==> config.mk <==
export PLATFORM = asap7
export DESIGN_NAME = mem_port_arbiter
export DESIGN_NICKNAME = d
export VERILOG_FILES = /design/src/rtl/mem_port_arbiter.sv
export SDC_FILE = /design/constraint.sdc
export NUM_CORES = 1
export LEC_CHECK = 0
export ABC_AREA = 1
export BUFFER_PORTS_ARGS = -buffer_cell BUFx4_ASAP7_75t_R
export CAP_MARGIN = 20
export CORE_ASPECT_RATIO = 0.7
export CORE_MARGIN = 1
export CORE_UTILIZATION = 54
export CORNER = WC
export CTS_BUF_LIST = BUFx2_ASAP7_75t_R BUFx4_ASAP7_75t_R BUFx8_ASAP7_75t_R
export CTS_CLUSTER_SIZE = 30
export DETAILED_ROUTE_END_ITERATION = 8
export PLACE_DENSITY = 0.83
export SYNTH_ARGS = -nofsm -noshare
export SYNTH_HDL_FRONTEND = slang
export SYNTH_SLANG_ARGS = --single-unit
==> constraint.sdc <==
# times in ps, capacitances in fF
create_clock -name clk -period 498 [get_ports clk]
set_input_delay 24.9 -clock clk [delete_from_list [all_inputs] [get_ports clk]]
set_output_delay 24.9 -clock clk [all_outputs]
set_load 5 [all_outputs]
==> src/rtl/mem_port_arbiter.sv <==
// mem_port_arbiter: shares one memory-peripheral request/response bus
// between port 0 (instruction fetch) and port 1 (load/store).
// Optional build macro MEM_ARB_ROUND_ROBIN_EN selects round-robin
// arbitration; otherwise port 0 has fixed priority.

`ifndef ADDR_W
`define ADDR_W 32
`endif
`ifndef WORD_W
`define WORD_W 32
`endif
`ifndef MEM_COUNT_W
`define MEM_COUNT_W 2
`endif
`ifndef MEM_COUNT_NONE
`define MEM_COUNT_NONE 2'd0
`endif
`ifndef MEM_COUNT_BYTE
`define MEM_COUNT_BYTE 2'd1
`endif
`ifndef MEM_COUNT_HALF
`define MEM_COUNT_HALF 2'd2
`endif
`ifndef MEM_COUNT_WORD
`define MEM_COUNT_WORD 2'd3
`endif
`ifndef MEM_CODE_W
`define MEM_CODE_W 3
`endif
`ifndef MEM_CODE_MISALIGNED
`define MEM_CODE_MISALIGNED 3'd1
`endif
`ifndef MEM_CODE_OUT_OF_BOUNDS
`define MEM_CODE_OUT_OF_BOUNDS 3'd2
`endif
`ifndef MEM_CODE_INVALID
`define MEM_CODE_INVALID 3'd3
`endif
`ifndef MEM_CODE_READ
`define MEM_CODE_READ 3'd4
`endif
`ifndef MEM_CODE_WRITE
`define MEM_CODE_WRITE 3'd5
`endif

module mem_port_arbiter #(
    parameter int unsigned RESP_LATENCY = 1,
    parameter int unsigned CNT_W        = 4
) (
    input  logic                    clk,
    input  logic                    aresetn,
    input  logic                    i_req0_valid,
    input  logic [`ADDR_W-1:0]      i_req0_addr,
    input  logic [`WORD_W-1:0]      i_req0_wr_data,
    input  logic                    i_req0_wr_en,
    input  logic [`MEM_COUNT_W-1:0] i_req0_count,
    output logic                    o_req0_ready,
    input  logic                    i_req1_valid,
    input  logic [`ADDR_W-1:0]      i_req1_addr,
    input  logic [`WORD_W-1:0]      i_req1_wr_data,
    input  logic                    i_req1_wr_en,
    input  logic [`MEM_COUNT_W-1:0] i_req1_count,
    output logic                    o_req1_ready,
    output logic [1:0]              o_rsp_valid,
    output logic [`WORD_W-1:0]      o_rsp_rd_data,
    output logic [`MEM_CODE_W-1:0]  o_rsp_code,
    output logic [`ADDR_W-1:0]      o_mem_req_addr,
    output logic [`WORD_W-1:0]      o_mem_req_wr_data,
    output logic                    o_mem_req_wr_en,
    output logic [`MEM_COUNT_W-1:0] o_mem_req_count,
    input  logic [`WORD_W-1:0]      i_mem_res_rd_data,
    input  logic [`MEM_CODE_W-1:0]  i_mem_res_code,
    output logic                    o_busy
);

    typedef enum logic [1:0] {
        ST_IDLE,
        ST_ISSUE,
        ST_WAIT
    } state_t;

    state_t                  r_state;
    state_t                  w_state_nxt;

    logic [CNT_W-1:0]        r_cnt;
    logic [`ADDR_W-1:0]      r_addr;
    logic [`WORD_W-1:0]      r_wr_data;
    logic                    r_wr_en;
    logic [`MEM_COUNT_W-1:0] r_count;
    logic                    r_gnt;
    logic [1:0]              r_rsp_valid;
    logic [`WORD_W-1:0]      r_rsp_rd_data;
    logic [`MEM_CODE_W-1:0]  r_rsp_code;

    logic                    w_elig0;
    logic                    w_elig1;
    logic                    w_pick1;
    logic                    w_rdy0;
    logic                    w_rdy1;
    logic                    w_accept;
    logic                    w_cnt_zero;

    assign w_elig0    = i_req0_valid && (i_req0_count != `MEM_COUNT_NONE);
    assign w_elig1    = i_req1_valid && (i_req1_count != `MEM_COUNT_NONE);
    assign w_cnt_zero = (r_cnt == '0);

    // r_gnt holds the most recently accepted port, so it doubles as the
    // last-grant register for round-robin.
`ifdef MEM_ARB_ROUND_ROBIN_EN
    assign w_pick1 = w_elig1 && (!w_elig0 || !r_gnt);
`else
    assign w_pick1 = w_elig1 && !w_elig0;
`endif

    assign w_rdy0   = (r_state == ST_IDLE) && w_elig0 && !w_pick1;
    assign w_rdy1   = (r_state == ST_IDLE) && w_pick1;
    assign w_accept = w_rdy0 || w_rdy1;

    assign o_req0_ready = w_rdy0;
    assign o_req1_ready = w_rdy1;
    assign o_busy       = (r_state != ST_IDLE);

    assign o_rsp_valid   = r_rsp_valid;
    assign o_rsp_rd_data = r_rsp_rd_data;
    assign o_rsp_code    = r_rsp_code;

    // Peripheral bus carries the latched request only during ISSUE.
    always_comb begin
        o_mem_req_addr    = '0;
        o_mem_req_wr_data = '0;
        o_mem_req_wr_en   = 1'b0;
        o_mem_req_count   = `MEM_COUNT_NONE;
        if (r_state == ST_ISSUE) begin
            o_mem_req_addr    = r_addr;
            o_mem_req_wr_data = r_wr_data;
            o_mem_req_wr_en   = r_wr_en;
            o_mem_req_count   = r_count;
        end
    end

    // FSM state register.
    always_ff @(posedge clk or negedge aresetn) begin
        if (!aresetn) begin
            r_state <= ST_IDLE;
        end else begin
            r_state <= w_state_nxt;
        end
    end

    // FSM next-state logic.
    always_comb begin
        w_state_nxt = r_state;
        case (r_state)
            ST_IDLE:  if (w_accept) w_state_nxt = ST_ISSUE;
            ST_ISSUE: w_state_nxt = ST_WAIT;
            ST_WAIT:  if (w_cnt_zero) w_state_nxt = ST_IDLE;
            default:  w_state_nxt = ST_IDLE;
        endcase
    end

    // Request latch, latency counter and response capture.
    always_ff @(posedge clk or negedge aresetn) begin
        if (!aresetn) begin
            r_cnt         <= '0;
            r_addr        <= '0;
            r_wr_data     <= '0;
            r_wr_en       <= 1'b0;
            r_count       <= `MEM_COUNT_NONE;
            r_gnt         <= 1'b0;
            r_rsp_valid   <= '0;
            r_rsp_rd_data <= '0;
            r_rsp_code    <= '0;
        end else begin
            r_rsp_valid <= '0;
            case (r_state)
                ST_IDLE: begin
                    if (w_accept) begin
                        r_addr    <= w_pick1 ? i_req1_addr    : i_req0_addr;
                        r_wr_data <= w_pick1 ? i_req1_wr_data : i_req0_wr_data;
                        r_wr_en   <= w_pick1 ? i_req1_wr_en   : i_req0_wr_en;
                        r_count   <= w_pick1 ? i_req1_count   : i_req0_count;
                        r_gnt     <= w_pick1;
                    end
                end
                ST_ISSUE: begin
                    r_cnt <= CNT_W'(RESP_LATENCY - 32'd1);
                end
                ST_WAIT: begin
                    if (w_cnt_zero) begin
                        r_rsp_rd_data <= i_mem_res_rd_data;
                        r_rsp_code    <= i_mem_res_code;
                        r_rsp_valid   <= r_gnt ? 2'b10 : 2'b01;
                    end else begin
                        r_cnt <= r_cnt - 1'b1;
                    end
                end
                default: begin
                    r_cnt <= '0;
                end
            endcase
        end
    end

endmodule

==> results of run 1 <==
-- worst paths after layout --
path / end / slack (ps) / cells after the start
max in group asynchronous: r_addr[3] / 380 / 5
worst max register to register: r_addr[8] / 42 / 6
worst min-delay path: r_wr_data[16] / 4 / 6
worst max-delay path: o_mem_req_wr_data[14] / 18 / 3
worst min register to register: o_rsp_rd_data[21] / 93 / 3
min in group asynchronous: o_rsp_rd_data[10] / 25 / 5
-- final cells by class --
class	count	area, um^2
inverters	282	12.5
clock inverters	6	0.744
fillers	1058	46.5
clock buffers	10	0.991
well taps	90	2.62
flip-flops and latches	111	42.1
repair buffers	516	46.9
multi-input cells	500	55.5
tie cells	111	4.86
-- state kept, by name, summed over array words and instances (netlist names) --
| register | count |
|---|---|
| r_cnt | 4 |
| o_rsp_valid | 2 |
| r_addr | 32 |
| r_count | 2 |
| r_gnt | 1 |
| r_state | 2 |
| o_rsp_code | 3 |
| r_wr_en | 1 |
| o_rsp_rd_data | 32 |
| r_wr_data | 32 |
-- Yosys cell counts --
| library cell | instances | area share, % |
|---|---|---|
| NAND3x2 | 1 | 0.25 |
| OAI21x1 | 143 | 14 |
| BUFx4f | 1 | 0.10 |
| BUFx6f | 9 | 1.1 |
| BUFx3 | 28 | 2.1 |
| INVx3 | 1 | 0.062 |
| AO21x1 | 1 | 0.075 |
| BUFx2 | 33 | 2.1 |
| NAND3x1 | 67 | 9.2 |
| OAI22x1 | 1 | 0.12 |
| NOR2x2 | 1 | 0.12 |
| TIEHIx1 | 1 | 0.037 |
| BUFx5 | 1 | 0.10 |
| NOR2x1 | 70 | 5.2 |
| OA211x2 | 1 | 0.10 |
| INVx2 | 4 | 0.20 |
| DFFASRHQNx1 | 111 | 36 |
| BUFx12f | 1 | 0.22 |
| INVx1 | 277 | 10 |
| NAND2x2 | 3 | 0.37 |
| AND3x1 | 68 | 5.1 |
| NAND2x1 | 72 | 5.4 |
| AOI21x1 | 71 | 7.1 |
| XNOR2x2 | 1 | 0.14 |
-- critical path: cells and delay by family (launching register included) --
family,cells,cell delay (ps)
and+or+nand+nor,1,59
buffers and inverters,2,150
DFF,1,133
-- timing repair --
action / CTS / global route
hold buffers: 208 / 6
endpoints found under the hold margin: 175 / 6
endpoints found under the setup margin: 51 / 1
setup buffers: 1 / 0
-- power by group through the flow --
stage                     clock [mW]  combinational (mW)  sequential, mW
after floorplan                    0               0.664           0.380
after global placement             0               0.862           0.386
after detailed placement           0               0.871           0.388
after CTS                      0.104               0.902           0.379
after global routing           0.111               0.946           0.384
final                          0.104               0.905           0.379
-- cell families after synthesis --
group,Yosys count,share of synthesized area (%)
buffers and inverters,355,16.4
XOR/XNOR,1,0.137
flip-flops,111,36.1
other,1,0.0375
AO/OA/AOI/OAI,217,21.7
AND/OR/NAND/NOR,282,25.7
-- metrics by stage --
step	worst slack [ps]	area (um^2)	std cells	hold slack [ps]	util [%]
finish	18.3	166	1626	4.15	78.1
global route	4.22	166	1626	0.0442	78.1
CTS	19.2	166	1620	1.72	77.9
detailed placement	58.6	149	1395	69.2	69.9
global placement	66.3	149	1395	68.5	69.9
floorplan	131	121	1077	-3.35	-
-- routing by layer --
layer / vias up / part of all wire [%] / global-route usage [%]
M4: 144 / 17 / 6.46
M5: 2 / 4.2 / 3.37
M2: 5165 / 33 / 29.0
M1: 3919 / - / -
M3: 791 / 46 / 24.8
M7: - / 0 / 0
M6: 2 / 0 / 0
==> impl_metrics.tcl, run 1 <==
set metrics [dict create \
    ys_types 24 \
    clock_sinks 111 \
    total_power_mw 1.39 \
    syn_avg_cell_area_um2 0.121 \
    syn_area_um2 117 \
    rsz0062_at_grt "no" \
    die_x_um 19.6 \
    fin_crit_ps 480 \
    cts_max_level 3 \
    setup_viol 0 \
    switching_share_pct 47.2 \
    slowest_delay_ps 133 \
    p_seq_share_pct 27.3 \
    dp_hpwl_mm 2.02 \
    core_um2 213 \
    initial_utilization_pct 54.9 \
    layout_common_cells "BUFx4, INVx1, BUFx2" \
    hold_start "i_req1_wr_data[16]" \
    wl_per_cell_um 1.81 \
    p_leak_nw 1710 \
    dr.pass1.iters 4 \
    cp-end-kind "primary output" \
    row_count 45 \
    ant_nets 0 \
    finalClockSkew_ps 6.31 \
    max-vdd-ir-drop_uv 3140 \
    clkPwrFrac_pct 7.5 \
    vias 10000 \
    crit_chain "BUFx4 > AND3x1 > BUFx4" \
    reg2reg_from "r_state[0]" \
    diodes 0 \
    arrival_ps 455 \
    wl_m4_um 492 \
    cap_violations 0 \
    clock_path_buffers 2 \
    final_common_cell "BUFx4" \
    hold_viol 0 \
    ys_warn_count 1 \
    tightestPinTransition_ps 237 \
    p_per_area_mw_per_mm2 8360 \
    drive_gt1_share_pct 35.4 \
    switching_power_uw 656 \
    synthCells 967 \
    synth-seq-cells 111 \
    slew_viol_final 0 \
    worstSetupPathType "reg2out" \
    grt_usage_pct 13.0 \
    fin_crit_sh_pct 96.3 \
    slowest_stage "DFFASRHQNx1" \
    clock_latency_ps 99 \
    first_global_vias 9646 \
    cp-start-kind "flop" \
    yosysSeqAreaShare_pct 36.1 \
    overflow 0 \
    cts_made_buffers 9 \
    pin_count 280 \
    drc 0 \
    via_per_inst 6.16 \
    grt_pass1_wl_mm 4.73 \
    critPathRequiredTime_ps 473 \
    worstSetupStartpoint "r_state[1]" \
    wirelength_mm 2.94 \
    power_frac_comb_pct 65.2 \
    wl_m2_um 954 \
    slew_headroom_pct 25.9 \
    gpl.final_weighted_congestion 0.572 \
    port_buffers 279 \
    clk_pin_slew_worst_paths_ps 50 \
    die-height_um 14.3 \
    fin_tns_setup_ps 0 \
    drt_iter0_drc 228 \
    intPower_uw 731 \
    grt_start_max_net_pins 74 \
    hp-class "in2reg" \
    wl_m3_mm 1.36 \
    status "finished clean" \
    areaGrowthSynthToFinish_pct 42.3 \
    tritoncts "built" \
    die_area_um2 280 \
    final_nets 1704 \
    cp_common_cell "BUFx4" \
    path_max_fanout 41 \
    cts_root_buf "BUFx4" \
    fmax_mhz 2080 \
]
No activity file was read; power rests on OpenSTA's default activity.
==> run 2: changes to the inputs <==
--- a/config.mk
+++ b/config.mk
@@ -5,16 +5,16 @@
 export SDC_FILE = /design/constraint.sdc
 export NUM_CORES = 1
 export LEC_CHECK = 0
-export ABC_AREA = 1
 export BUFFER_PORTS_ARGS = -buffer_cell BUFx4_ASAP7_75t_R
 export CAP_MARGIN = 20
 export CORE_ASPECT_RATIO = 0.7
 export CORE_MARGIN = 1
-export CORE_UTILIZATION = 54
+export CORE_UTILIZATION = 52
 export CORNER = WC
 export CTS_BUF_LIST = BUFx2_ASAP7_75t_R BUFx4_ASAP7_75t_R BUFx8_ASAP7_75t_R
 export CTS_CLUSTER_SIZE = 30
 export DETAILED_ROUTE_END_ITERATION = 8
+export GPL_ROUTABILITY_DRIVEN = 1
 export PLACE_DENSITY = 0.83
 export SYNTH_ARGS = -nofsm -noshare
 export SYNTH_HDL_FRONTEND = slang
==> run 2 against run 1 <==
Clock power about the same; cell area down 19%; via count down 17%; synthesized area down 23%; first-iteration DRC count up 29%; combinational power down 24%; count of clock-buffer cells in the layout down 1; critical path depth unchanged; cell count down 24%; clock skew up 0.50 ps.
==> impl_metrics.tcl, run 2 <==
set metrics [dict create \
    status "finished clean" \
    drc 0 \
    pin_count 280 \
    worst_hold_slack_ps 6.04 \
    hp-class "in2reg" \
    cp-start-kind "flop" \
    ys_types 25 \
    via_per_inst 6.68 \
    die_area_um2 231 \
    clock_latency_ps 100 \
    finalClockSkew_ps 6.81 \
    p_leak_nw 1510 \
    hold_viol 0 \
    arrival_ps 455 \
    clock_path_buffers 2 \
    initial_utilization_pct 53.3 \
    cts_root_buf "BUFx4" \
    fin_crit_ps 480 \
    synth_area_leaders "DFFASRHQNx1, AO22x1, AO32x1" \
    drt_iter0_drc 293 \
    core_um2 170 \
    die-height_um 13.0 \
    overflow 0 \
    cap_violations 0 \
    regToRegSetupSlack_ps 44 \
    tritoncts "built" \
    clk_pin_slew_worst_paths_ps 49 \
    ys_warn_count 1 \
    slew_viol_final 0 \
    areaGrowthSynthToFinish_pct 48.0 \
    row_count 40 \
    cts_made_buffers 9 \
    worstSetupPathType "reg2out" \
    seqCellArea_um2 42.1 \
    drive_gt1_share_pct 46.0 \
    path_max_fanout 133 \
    yosysSeqAreaShare_pct 46.5 \
    final_common_cell "BUFx4" \
    dp_hpwl_mm 1.62 \
    grt_usage_pct 13.1 \
    synth_most_common_cell "INVx1" \
    fillers 763 \
    fin_util_pct 78.8 \
    cts_max_level 3 \
    slew_headroom_pct 36.6 \
    port_buffers 279 \
    grt_pass1_wl_mm 3.92 \
    fin_crit_sh_pct 96.4 \
    diodes 0 \
    p_per_area_mw_per_mm2 8770 \
    pre_cts_ws_ps 69.0 \
    timing.final.ws_setup_ps 18.1 \
    synth-seq-cells 111 \
    setup_viol 0 \
    die_x_um 17.8 \
    rsz0062_at_grt "no" \
    ys_async_sr_fraction_pct 100 \
    synth_ff_type "DFFASRHQNx1" \
    fin_tns_setup_ps 0 \
    gpl.final_weighted_congestion 0.569 \
    multi_input_area_um2 32.1 \
    yosys-top-cells-count "INVx1, DFFASRHQNx1, AND3x1" \
    tightestPinTransition_ps 203 \
    final_area_um2 134 \
    max-vdd-ir-drop_uv 4440 \
    syn_avg_cell_area_um2 0.137 \
    fmax_mhz 2080 \
    layout_common_cells "BUFx4, BUFx2, INVx1" \
    post_dp_cell_area_um2 117 \
    syn_area_um2 90.4 \
    dr.pass1.iters 4 \
    wirelength_mm 2.51 \
    wl_per_cell_um 2.02 \
    netlist.area_leader.share_pct 46.5 \
    final_nets 1331 \
    clock_sinks 111 \
    synthCells 658 \
    ant_nets 0 \
    synth_top_area_cell "DFFASRHQNx1" \
    first_global_vias 7829 \
    grt_start_max_net_pins 134 \
    cp-end-kind "primary output" \
    critPathRequiredTime_ps 473 \
    vias 8307 \
]
[run 2: through the flow]
step | power (mW) | cells
after global routing | 1.21 | 1243
final | 1.17 | 1243
after floorplan | 0.961 | 768
after global placement | 1.03 | 1020
after detailed placement | 1.04 | 1020
after CTS | 1.17 | 1238
[run 2: kinds of logic (layout without fill, tap and decap cells)]
family	after synthesis	count (layout)	share of synthesized area, %
AND/OR/NAND/NOR	130	130	12.8
AO/OA/AOI/OAI	178	178	22.7
flip-flops	111	111	46.5
other	1	111	0.0484
buffers and inverters	238	633	17.9
[run 2: critical path, cell delays in order, from the launching register on]
cell and delay, ps:
DFFASRHQNx1 126, BUFx12f 68, AND3x1 68, BUFx4 46
[run 2: worst paths after layout]
| kind | from | end | depth (start not counted) |
|---|---|---|---|
| setup / recovery | r_state[1] | o_mem_req_addr[23] | 3 |
| hold / removal | i_req1_count[0] | r_count[1] | 4 |
| setup reg to reg | r_state[0] | r_addr[22] | 5 |
| hold reg to reg | r_count[1] | r_count[1] | 1 |
| max in group asynchronous | aresetn | r_addr[19] | 5 |
| min in group asynchronous | aresetn | o_rsp_rd_data[16] | 5 |
[run 2: per-layer routing]
layer | global-route usage (%) | up-vias | wire, um
M5 | 3.55 | 0 | 133
M6 | 0 | 0 | 0
M1 | - | 3085 | -
M2 | 28.7 | 4298 | 781
M4 | 5.71 | 165 | 374
M3 | 26.6 | 759 | 1220
M7 | 0 | - | 0
[run 2: cell type report]
type / count / area share [%]
multi-input combinational: 308 / 24.0
inverter: 113 / 3.73
sequential: 111 / 31.5
timing repair buffer: 504 / 34.1
tie: 111 / 3.63
clock buffer: 9 / 0.687
clock inverter: 7 / 0.665
tap: 80 / 1.74
[run 2: where the power goes]
group | switching [mW] | internal (mW) | total, mW
Combinational | 0.381 | 0.303 | 0.685
Clock | 0.0730 | 0.0329 | 0.106
Sequential | 0.0468 | 0.335 | 0.382
Total | 0.501 | 0.671 | 1.17
[run 2: what timing repair did]
item,4_1_cts,5_1_grt
endpoints found under the setup margin,51,18
endpoints found under the hold margin,149,18
setup buffers,1,0
hold buffers,201,5
==> run 3: changes to the inputs <==
--- a/config.mk
+++ b/config.mk
@@ -5,11 +5,13 @@
 export SDC_FILE = /design/constraint.sdc
 export NUM_CORES = 1
 export LEC_CHECK = 0
+export ABC_AREA = 1
+export ABC_CLOCK_PERIOD_IN_PS = 498
 export BUFFER_PORTS_ARGS = -buffer_cell BUFx4_ASAP7_75t_R
 export CAP_MARGIN = 20
 export CORE_ASPECT_RATIO = 0.7
 export CORE_MARGIN = 1
-export CORE_UTILIZATION = 52
+export CORE_UTILIZATION = 54
 export CORNER = WC
 export CTS_BUF_LIST = BUFx2_ASAP7_75t_R BUFx4_ASAP7_75t_R BUFx8_ASAP7_75t_R
 export CTS_CLUSTER_SIZE = 30
==> constraint.sdc (replaced) <==
# times in ps, capacitances in fF
create_clock -name clk -period 498 [get_ports clk]
set_input_delay 24.9 -clock clk [delete_from_list [all_inputs] [get_ports clk]]
set_output_delay 24.9 -clock clk [all_outputs]
set_load 0.5 [all_outputs]
==> run 3 against run 2 <==
Count of clock-buffer cells in the layout is 2 higher; worst hold slack lost 0.27 ps; sequential power about the same; utilization is 0.73 points lower; sequential share of layout area fell by 6.1 points; combinational power up 7.6%; register-to-register slack got worse by 9 ps; sequential cell count stayed put; maximum frequency rose by 0.97%; clock power is essentially flat; global-route usage is 0.28 points lower; first-iteration DRC count fell by 22%; critical endpoint is now o_mem_req_wr_data[14]; largest power group unchanged; highest routed layer unchanged.
==> impl_metrics.tcl, run 3 (synthesis gave the netlist of run 1 again) <==
set metrics [dict create \
    fmax_mhz 2100 \
    fin_crit_sh_pct 95.4 \
    crit_cells 3 \
    p_per_area_mw_per_mm2 7370 \
    path_max_fanout 31 \
    diodes 0 \
    ant_nets 0 \
    tritoncts "built" \
    die_x_um 19.6 \
    gpl.final_weighted_congestion 0.578 \
    hp-class "in2reg" \
    crit_chain "BUFx2 > AND3x1 > BUFx4" \
    via_per_inst 6.16 \
    pin_count 280 \
    worstSetupPathType "reg2out" \
    worst_hold_slack_ps 5.77 \
    wl_m4_um 458 \
    final_nets 1703 \
    cts_root_buf "BUFx4" \
    drive_gt1_share_pct 35.4 \
    cts_max_level 3 \
    critPathRequiredTime_ps 473 \
    cap_violations 0 \
    slowest_delay_ps 129 \
    clock_latency_ps 98 \
    finalClockSkew_ps 5.94 \
    p_leak_nw 1720 \
    layout_common_cells "BUFx4, INVx1, BUFx2" \
    slew_viol_final 0 \
    drt_iter0_drc 229 \
    dr.pass1.iters 3 \
    clock_path_buffers 2 \
    hold_viol 0 \
    top_layer "M5" \
    placed_cells 1397 \
    first_global_vias 9610 \
    pre_cts_ws_ps 54.8 \
    overflow 0 \
    fin_tns_setup_ps 0 \
    cp_top_family "buffers and inverters" \
    clk_pin_slew_worst_paths_ps 51 \
    r2r_cells 6 \
    grt_pass1_wl_mm 4.69 \
    cp-end-kind "primary output" \
    cts_made_buffers 9 \
    min_delay_path_depth 6 \
    clock_sinks 111 \
    wl_m3_mm 1.34 \
    crit_buf_inv 2 \
    drc 0 \
    die-height_um 14.3 \
    vias 10000 \
    timing.final.ws_setup_ps 22.7 \
    fin_crit_ps 475 \
    row_count 45 \
    port_buffers 279 \
    fillers 1013 \
    arrival_ps 450 \
    max-vdd-ir-drop_uv 3770 \
    slowest_stage "DFFASRHQNx1" \
    tightestPinTransition_ps 287 \
    slew_headroom_pct 10.4 \
    areaGrowthSynthToFinish_pct 42.3 \
    core_um2 213 \
    rsz0062_at_grt "no" \
    wl_per_cell_um 1.78 \
    final_common_cell "BUFx4" \
    cp-start-kind "flop" \
    status "finished clean" \
    dp_hpwl_mm 2.04 \
    grt_start_max_net_pins 74 \
    grt_usage_pct 12.8 \
    regToRegSetupSlack_ps 34 \
    wl_m2_um 970 \
    initial_utilization_pct 54.9 \
    setup_viol 0 \
    stdcell_count 1625 \
    wirelength_mm 2.90 \
    die_area_um2 280 \
]
[run 3: changes by cell type in the layout (fill, tap and decap cells not counted), moves of 5 or more]
cell,previous run,this run
NAND2x1,4,72
BUFx6f,3,8
AOI21x1,1,71
INVx1,112,277
AO32x1,65,0
NAND3x1,0,67
OA21x2,7,0
NOR2x1,41,70
AO21x1,36,1
OAI21x1,3,143
AO22x1,65,0
[run 3: power by group]
part	internal (mW)	leakage (nW)	switching, mW	total [mW]
Sequential	0.349	280	0.0301	0.379
Clock	0.0378	27.5	0.0702	0.108
Combinational	0.346	1410	0.389	0.737
[run 3: layer usage]
metal | vias up | global-route usage, %
M7 | - | 0
M6 | 0 | 0
M5 | 0 | 3.78
M4 | 142 | 6.62
M3 | 714 | 24.4
M2 | 5231 | 28.4
M1 | 3917 | -
[run 3: worst paths after layout]
check,startpoint,endpoint
min in group asynchronous,aresetn,r_wr_data[30]
worst max register to register,r_state[0],r_addr[20]
worst min register to register,o_rsp_rd_data[3],o_rsp_rd_data[3]
worst max-delay path,r_state[1],o_mem_req_wr_data[14]
worst min-delay path,i_req1_addr[19],r_addr[19]
max in group asynchronous,aresetn,r_wr_data[31]
[run 3: cell type report]
| cell class | instances | area [um^2] | area share (%) |
|---|---|---|---|
| multi-input cells | 500 | 55.5 | 33.4 |
| repair buffers | 515 | 46.7 | 28.1 |
| flip-flops and latches | 111 | 42.1 | 25.3 |
| inverters | 282 | 12.5 | 7.50 |
| tie cells | 111 | 4.86 | 2.92 |
| well taps | 90 | 2.62 | 1.58 |
| clock buffers | 11 | 1.17 | 0.703 |
| clock inverters | 5 | 0.714 | 0.430 |
[run 3: what timing repair did]
item / in CTS / in global routing
endpoints found under the hold margin: 175 / 3
hold buffers: 208 / 3
setup buffers: 1 / 0
setup endpoints to repair: 5 / 0
[run 3: metrics by stage]
step	instance area [um^2]	util (%)	total power, mW
2_1_floorplan	121	-	0.873
3_3_place_gp	149	69.9	1.08
3_5_place_dp	149	69.9	1.09
4_1_cts	166	78.0	1.22
5_1_grt	166	78.1	1.28
6_report	166	78.1	1.22
[run 3: worst register-to-register path: stages, from the launching register on]
cell	delay (ps)
DFFASRHQNx1	108
BUFx2	56
NAND2x2	31
AOI21x1	39
BUFx5	96
NOR2x1	74
AOI21x1	26
